==> config.mk <==
export PLATFORM = asap7
export DESIGN_NAME = axis_chan_sched
export DESIGN_NICKNAME = d
export VERILOG_FILES = /design/src/rtl/axis_chan_sched.sv
export SDC_FILE = /design/constraint.sdc
export NUM_CORES = 1
export LEC_CHECK = 0
export BUFFER_PORTS_ARGS = -buffer_cell BUFx3_ASAP7_75t_R
export CORE_MARGIN = 1.5
export CORE_UTILIZATION = 57
export CORNER = BC
export DETAILED_ROUTE_END_ITERATION = 7
export GPL_TIMING_DRIVEN = 1
export PLACE_DENSITY = 0.95
export SETUP_SLACK_MARGIN = 20.0
export SLEW_MARGIN = 20
export SYNTH_ARGS = -nofsm -noshare
export SYNTH_HDL_FRONTEND = slang
export SYNTH_SLANG_ARGS = --single-unit
==> constraint.sdc <==
# times in ps, capacitances in fF
create_clock -name s_axis_aclk -period 490 [get_ports s_axis_aclk]
set_clock_uncertainty 15 [all_clocks]
set_input_delay 0 -clock s_axis_aclk [delete_from_list [all_inputs] [get_ports s_axis_aclk]]
set_output_delay 0 -clock s_axis_aclk [all_outputs]
set_load 2 [all_outputs]
==> src/rtl/axis_chan_sched.sv <==
// Round-robin scheduler that packs bytes from NUM_CH first-word-fall-through byte FIFOs
// into LOGIC_SIZE-bit AXI-Stream words, one channel per word, tagged with its source channel.
module axis_chan_sched #(
    parameter int LOGIC_SIZE = 32,
    parameter int NUM_CH     = 4
) (
    input  logic                      s_axis_aclk,
    input  logic                      s_axis_reset_n,
    input  logic [NUM_CH-1:0]         r_empty,
    input  logic [NUM_CH*8-1:0]       i_from_fifo,
    output logic [NUM_CH-1:0]         r_req,
    output logic [LOGIC_SIZE-1:0]     s_axis_tdata,
    output logic [$clog2(NUM_CH)-1:0] s_axis_tdest,
    output logic                      s_axis_valid,
    input  logic                      s_axis_ready
);

    localparam int BYTES = LOGIC_SIZE / 8;
    localparam int CNT_W = $clog2(BYTES);
    localparam int PTR_W = $clog2(NUM_CH);
    localparam logic [CNT_W-1:0] LAST_CNT = CNT_W'(BYTES - 1);

    // Output handshake: s_axis_valid is a pure function of state, so it never
    // depends on s_axis_ready; once raised it holds, with tdata/tdest stable,
    // until the edge where s_axis_valid && s_axis_ready completes the transfer.
    typedef enum logic [1:0] {IDLE, GATHER, SEND} state_t;

    state_t            state;
    state_t            state_nxt;
    logic [PTR_W-1:0]  grant;
    logic [PTR_W-1:0]  last_grant;
    logic [PTR_W-1:0]  pick;
    logic              found;
    logic [CNT_W-1:0]  cnt;
    logic [LOGIC_SIZE-1:0] word;
    logic              take;
    logic [7:0]        head;

    // First non-empty channel after the last granted one, wrapping around.
    always_comb begin
        found = 1'b0;
        pick  = '0;
        for (int i = 1; i <= NUM_CH; i++) begin
            if (!found && !r_empty[(int'(last_grant) + i) % NUM_CH]) begin
                found = 1'b1;
                pick  = PTR_W'((int'(last_grant) + i) % NUM_CH);
            end
        end
    end

    assign head = i_from_fifo[int'(grant)*8 +: 8];
    assign take = (state == GATHER) && !r_empty[grant];

    always_comb begin
        r_req        = '0;
        r_req[grant] = take;
    end

    always_comb begin
        state_nxt = state;
        case (state)
            IDLE:    if (found) state_nxt = GATHER;
            GATHER:  if (take && (cnt == LAST_CNT)) state_nxt = SEND;
            SEND:    if (s_axis_ready) state_nxt = IDLE;
            default: state_nxt = IDLE;
        endcase
    end

    always_ff @(posedge s_axis_aclk or negedge s_axis_reset_n) begin
        if (!s_axis_reset_n) begin
            state <= IDLE;
        end else begin
            state <= state_nxt;
        end
    end

    // Grant is only reloaded from IDLE, so a stalled word keeps its channel.
    always_ff @(posedge s_axis_aclk or negedge s_axis_reset_n) begin
        if (!s_axis_reset_n) begin
            grant      <= '0;
            last_grant <= PTR_W'(NUM_CH - 1);
            cnt        <= '0;
            word       <= '0;
        end else begin
            if ((state == IDLE) && found) begin
                grant <= pick;
                cnt   <= '0;
            end
            if (take) begin
                word[int'(cnt)*8 +: 8] <= head;
                cnt <= (cnt == LAST_CNT) ? '0 : cnt + CNT_W'(1);
            end
            if ((state == SEND) && s_axis_ready) begin
                last_grant <= grant;
            end
        end
    end

    assign s_axis_valid = (state == SEND);
    assign s_axis_tdata = word;
    assign s_axis_tdest = grant;

endmodule

==> flow_summary.ini, run 1 <==
[critical_path]
cp_max_fo = 16
crit_type = flip-flop to output port
worst-r2r-cell-count = 5
cp.buffers_inverters = 2
crit_path_start_kind = flip-flop
r2r_slack_ps = 198
max_stage_delay_ps = 79
path_delay_family = compound AO/OA/AOI/OAI gates
crit_slowest_cell = DFFASRHQNx1
end_kind = output port
r2r_end = s_axis_tdata[16]
worstPathArrival_ps = 288
cp_data_required_time_ps = 475
worstReg2RegStart = s_axis_tdest[0]
crit_path_cell_trace = INVx2 -> AOI211x1 -> OA211x2 -> AND3x1 -> BUFx3

[drt]
vias_per_cell = 6.28
drt_iter0_drc = 73
wirelength_um = 883
dr.pass1.iters = 4
drc = 0
postRouteAntennaNets = 0
vias = 3008
wl_per_cell_um = 1.84

[place]
port_buffers = 77
hpwlAfterDp_um = 616
gp_congestion = 0.533
placed_cell_area_um2 = 43.4

[final_layout]
area_growth_pct = 35.0
antenna_cells = 0
postLayoutCellArea_um2 = 47.2
fin_util_pct = 80.3
drive_gt1_share_pct = 42.6
fin_nets = 462

[floorplanning]
dieHeight_um = 10.8
die_w_um = 10.8
core-area_um2 = 58.8
die-area_um2 = 117
rows = 28
initial_core_util_pct = 59.4
ios = 78

[grt]
grt_pass1_vias = 2899
m2_usage_pct = 17.4
use_m4_pct = 2.96
use_m3_pct = 20.6
track_usage_pct = 9.03
top_usage_layer = M3
overflow = 0
grt_max_degree = 43
grt_pass1_wl_um = 1410

[timing]
hold_viol = 0
tns_ps = 0
relSlewSlack_pct = 56.8
slew_violations = 0
rsz0062_at_grt = false
setup_viol_count_final = 0
min_period_ps = 303
timing.fmax_ghz = 3.30
fin_crit_sh_pct = 61.8
whs_ps = 2.17
worst_pin_slew_ps = 138

[synthesis]
synth_cell_types = 27
ys_async_sr_fraction_pct = 100
synth-seq-cells = 40
yosysWarnings = 1
yosys-top-cells-area = DFFASRHQNx1, NAND2x1, INVx1
netlist_area_um2 = 34.9
yosys.area.top_type_share_pct = 43.4
synth_cells = 271
seq_area_frac_synth_pct = 43.4
synth_top_cell_by_area = DFFASRHQNx1
syn_area_per_cell_um2 = 0.129
ys.flop_type = DFFASRHQNx1

[cts]
cts_setup_buffers = 0
cts_sinks = 40
cts-htree-levels = 2
clk_pin_slew_worst_paths_ps = 28
cts-buffers-inserted = 5
root_buffer = BUFx2
ctsHoldBuffers = 42
clock_latency_ps = 40
cts_resized = 0
clockBufferDepth = 2
cts_tree = done

[min_path]
min_path_type = primary input to flip-flop
hold_start = i_from_fifo[14]
hold_end = s_axis_tdata[22]
whs_path_depth = 6

[flow_run]
cap_violations = 0

[pwr]
p_per_area_nw_per_um2 = 18600
peakVddDrop_v = 0.00454
p_leak_nw = 23.9
power_w = 0.000878

[run_status]
outcome = finished clean
[kinds of logic after synthesis]
logic type | share of synthesized area, %
compound gates | 21.9
buf+inv | 12.5
flops | 43.4
other cells | 0.125
simple gates | 22.1
[stage by stage]
stage / instances / setup WS, ps
floorplan: 310 / 278
global placement: 427 / 220
detailed placement: 427 / 213
CTS: 476 / 200
global route: 479 / 182
finish: 479 / 187
[final cells by class]
cell class | count | area (um^2)
multi-input cells | 153 | 15.4
flip-flops and latches | 40 | 15.2
fillers | 261 | 11.6
repair buffers | 123 | 10.1
inverters | 60 | 2.65
tie cells | 40 | 1.75
well taps | 56 | 1.63
clock buffers | 5 | 0.365
clock inverters | 2 | 0.146
[tightest hold or removal path: stages]
cell and delay [ps]:
BUFx3 10, NAND2x1 5, OA211x2 17, NOR2x1 10, AND4x1 14, AO21x2 14
[cells in the mapped netlist, drive strengths merged (2+ instances only)]
cell / n
INV: 60
DFFASRHQN: 40
AO21: 33
NAND2: 30
NOR2: 25
OA211: 20
BUF: 17
OA21: 13
AND4: 9
AND3: 5
AND2: 3
NAND3: 3
OR3: 3
AO211: 2
AOI21: 2
[worst max path at each step]
stage                    start  depth (start not counted)          endpoint
5_1_grt        s_axis_tdest[0]                          5          r_req[0]
2_1_floorplan  s_axis_tdest[0]                          7  s_axis_tdata[31]
3_3_place_gp   s_axis_tdest[0]                          5  s_axis_tdata[21]
3_5_place_dp   s_axis_tdest[0]                          5  s_axis_tdata[16]
6_report       s_axis_tdest[0]                          5          r_req[0]
4_1_cts        s_axis_tdest[0]                          5          r_req[0]
[layer usage]
layer,wire (um),share of wire (%)
M5,41,4.6
M6,0,0
M3,485,55
M2,262,30
M7,0,0
M4,94,11
[power breakdown]
part	switching, W	total [W]	internal [W]
registers	0.0000551	0.000265	0.000210
clock network	0.0000417	0.0000580	0.0000162
logic	0.000272	0.000555	0.000282
[cell usage in the layout (no fill, tap or decap)]
master	Yosys	layout
AOI21x1	2	2
NAND3x1	2	2
BUFx2	8	50
NOR3x1	1	1
INVx1	58	58
TIEHIx1	1	40
INVx3	0	2
AND2x4	1	1
OA21x2	13	13
AND2x2	2	2
AO211x2	2	2
AO21x2	8	8
AOI211x1	1	1
AND4x1	9	9
AO21x1	25	25
NAND2x1	30	30
NOR2x1	25	25
INVx2	2	2
AND3x1	5	5
DFFASRHQNx1	40	40
OR4x1	1	1
OR2x2	1	1
OR3x1	3	3
NAND3x2	1	1
AO32x1	1	1
BUFx3	3	78
OA211x2	20	20
[sequential cells by signal (all words and copies together) (netlist names)]
| signal | cells |
|---|---|
| last_grant | 2 |
| s_axis_tdata | 32 |
| cnt | 2 |
| state | 2 |
| s_axis_tdest | 2 |
Power figures use the tool's default switching activity.
==> run 2: changes to the inputs <==
--- a/config.mk
+++ b/config.mk
@@ -5,13 +5,14 @@
 export SDC_FILE = /design/constraint.sdc
 export NUM_CORES = 1
 export LEC_CHECK = 0
+export ABC_AREA = 1
 export BUFFER_PORTS_ARGS = -buffer_cell BUFx3_ASAP7_75t_R
 export CORE_MARGIN = 1.5
-export CORE_UTILIZATION = 57
+export CORE_UTILIZATION = 54
 export CORNER = BC
 export DETAILED_ROUTE_END_ITERATION = 7
 export GPL_TIMING_DRIVEN = 1
-export PLACE_DENSITY = 0.95
+export PLACE_DENSITY = 0.9
 export SETUP_SLACK_MARGIN = 20.0
 export SLEW_MARGIN = 20
 export SYNTH_ARGS = -nofsm -noshare
==> constraint.sdc (replaced) <==
# times in ps, capacitances in fF
create_clock -name s_axis_aclk -period 315 [get_ports s_axis_aclk]
set_clock_uncertainty 15 [all_clocks]
set_input_delay 0 -clock s_axis_aclk [delete_from_list [all_inputs] [get_ports s_axis_aclk]]
set_output_delay 0 -clock s_axis_aclk [all_outputs]
set_load 2 [all_outputs]
==> flow_summary.ini, run 2 <==
[run_status]
outcome = finished, violations left
violations = negative hold slack

[critical_path]
timing.critical_path.mode_cell = OAI21x1
worstReg2RegStart = s_axis_tdest[1]
r2r_end = s_axis_tdata[30]
startpoint = s_axis_tdest[1]
max_stage_delay_ps = 65
cp.buffers_inverters = 3
crit_path_start_kind = flip-flop
worst-r2r-cell-count = 9
r2r_slack_ps = 56
crit_slowest_cell = DFFASRHQNx1
path_delay_family = compound AO/OA/AOI/OAI gates
cp_max_fo = 11
crit_path_cell_trace = INVx4 -> NOR2x2 -> AO21x1 -> NOR2x2 -> OAI21x1 -> BUFx3 -> OAI21x1 -> OAI21x1 -> BUFx2
cp_data_required_time_ps = 337
worstPathArrival_ps = 280
cp.depth = 9
end_kind = flip-flop
crit_type = flip-flop to flip-flop

[timing]
tns_ps = 0
timing.fmax_ghz = 3.87
relSlewSlack_pct = 56.4
fin_crit_sh_pct = 82.1
setup_viol_count_final = 0
min_period_ps = 259
rsz0062_at_grt = false
worst_pin_slew_ps = 139
hold_viol = 3
whs_ps = -2.49
slew_violations = 0

[final_layout]
drive_gt1_share_pct = 42.0
final.fill_count = 299
antenna_cells = 0
largest_reg_flops = 32
fin_util_pct = 79.6
multiInputGateArea_um2 = 18.5
layout.cells.most_common_list = BUFx2, OAI21x1, BUFx3, INVx1
area_growth_pct = 44.1
fin_nets = 501
area.sequential_um2 = 15.2
layout_commonest_cell = BUFx2

[synthesis]
synth_common_cells = OAI21x1, INVx1, DFFASRHQNx1
synth_top_cell_by_area = DFFASRHQNx1
ys.flop_type = DFFASRHQNx1
synth-seq-cells = 40
synth_cells = 262
yosys.area.top_type_share_pct = 41.0
yosys-top-cells-area = DFFASRHQNx1, OAI21x1, INVx1
netlist_area_um2 = 37.0
yosys.cell_count.top_type = OAI21x1
synth_cell_types = 26
syn_area_per_cell_um2 = 0.141
yosysWarnings = 1
seq_area_frac_synth_pct = 41.0
ys_async_sr_fraction_pct = 100

[pwr]
peakVddDrop_v = 0.00913
power_frac_seq_pct = 23.3
switching_share_pct = 49.5
p_leak_nw = 24.9
p_sw_w = 0.000757
p_per_area_nw_per_um2 = 28700
p_clk_share_pct = 7.0
p_comb_share_pct = 69.7
p_int_w = 0.000772

[drt]
wirelength_um = 968
postRouteAntennaNets = 0
vias = 3207
wl_per_cell_um = 1.85
dr.pass1.iters = 4
vias_per_cell = 6.14
drt_iter0_drc = 43
drc = 0

[grt]
use_m4_pct = 3.82
overflow = 0
grt_max_degree = 41
grt_pass1_vias = 3183
grt_pass1_wl_um = 1530
track_usage_pct = 9.52
use_m3_pct = 21.7
m2_usage_pct = 18.0
top_usage_layer = M3

[place]
gp_congestion = 0.527
hpwlAfterDp_um = 695
port_buffers = 77

[cts]
cts_tree = done
cts_resized = 0
clock_latency_ps = 39
clockBufferDepth = 2
root_buffer = BUFx2
clk_pin_slew_worst_paths_ps = 26
cts-htree-levels = 2
cts_sinks = 40
cts-buffers-inserted = 5

[floorplanning]
dieHeight_um = 11.3
die_w_um = 11.3
die-area_um2 = 127
ios = 78
rows = 30
initial_core_util_pct = 55.3
core-area_um2 = 66.9

[flow_run]
cap_violations = 0

[min_path]
min_path_type = primary input to asynchronous set/reset pin
[run 2: cell types whose count changed after synthesis, moves of 7 or more]
cell      previous run  this run
AO21x2               8         0
INVx1               58        51
OAI21x1              0        81
OA21x2              13         0
NOR2x1              25        13
AND2x2               2        11
AO21x1              25         5
AOI221x1             0         8
OA211x2             20         0
NAND2x1             30        13
AO22x1               0         8
AND4x1               9         0
[run 2: what timing repair did]
| item | 4_1_cts | 5_1_grt |
|---|---|---|
| setup buffers | 0 | 0 |
| hold buffers | 77 | 2 |
| endpoints found under the hold margin | 79 | 5 |
[run 2: power groups by stage]
stage,logic [W],clock network [W],registers (W)
global route,0.00111,0.000112,0.000362
finish,0.00107,0.000107,0.000357
floorplan,0.000767,0,0.000342
global placement,0.000932,0,0.000361
CTS,0.00106,0.000107,0.000357
detailed placement,0.000945,0,0.000363
[run 2: cell type report]
| class | count | area share, % |
|---|---|---|
| timing repair buffer | 160 | 24.1 |
| tap | 60 | 3.28 |
| inverter | 55 | 4.79 |
| tie | 40 | 3.28 |
| multi-input combinational | 160 | 34.8 |
| clock buffer | 7 | 1.26 |
| sequential | 40 | 28.5 |
[run 2: metrics by stage]
| stage | setup WS [ps] | hold WS, ps | cell area [um^2] | instances | total power (W) |
|---|---|---|---|---|---|
| after floorplan | 73.1 | -40.8 | 38.7 | 301 | 0.00111 |
| after global placement | 72.0 | 0.191 | 46.8 | 436 | 0.00129 |
| after detailed placement | 68.5 | -0.392 | 46.8 | 436 | 0.00131 |
| after CTS | 60.5 | 0.0559 | 53.1 | 520 | 0.00152 |
| after global routing | 50.6 | 0.0512 | 53.3 | 522 | 0.00158 |
| final | 56.5 | -2.49 | 53.3 | 522 | 0.00153 |
[run 2: cells by family (layout without fill, tap and decap cells)]
kind of cell / count (synthesis) / after routing / synth area share [%]
compound gates: 107 / 107 / 35.7
xor+xnor: 2 / 2 / 0.868
buf+inv: 61 / 222 / 8.71
flops: 40 / 40 / 41.0
other cells: 1 / 40 / 0.118
simple gates: 51 / 51 / 13.6
[run 2: worst register-to-register path, stage by stage (launching register included)]
cell and delay [ps]:
DFFASRHQNx1 65, INVx4 16, NOR2x2 20, AO21x1 27, NOR2x2 13, OAI21x1 23, BUFx3 31, OAI21x1 19
OAI21x1 12, BUFx2 15
[run 2: routing by layer]
layer	part of all wire [%]	up-vias	wire, um
M1	-	1220	-
M2	30	1714	290
M3	55	231	530
M4	12	42	114
M5	3.3	0	32
M6	0	0	0
M7	0	-	0
[run 2: how the worst max path moves through the flow]
stage                             to
global placement              cnt[1]
detailed placement   s_axis_tdest[0]
finish              s_axis_tdata[30]
global route        s_axis_tdata[30]
floorplan            s_axis_tdata[0]
CTS                 s_axis_tdata[17]
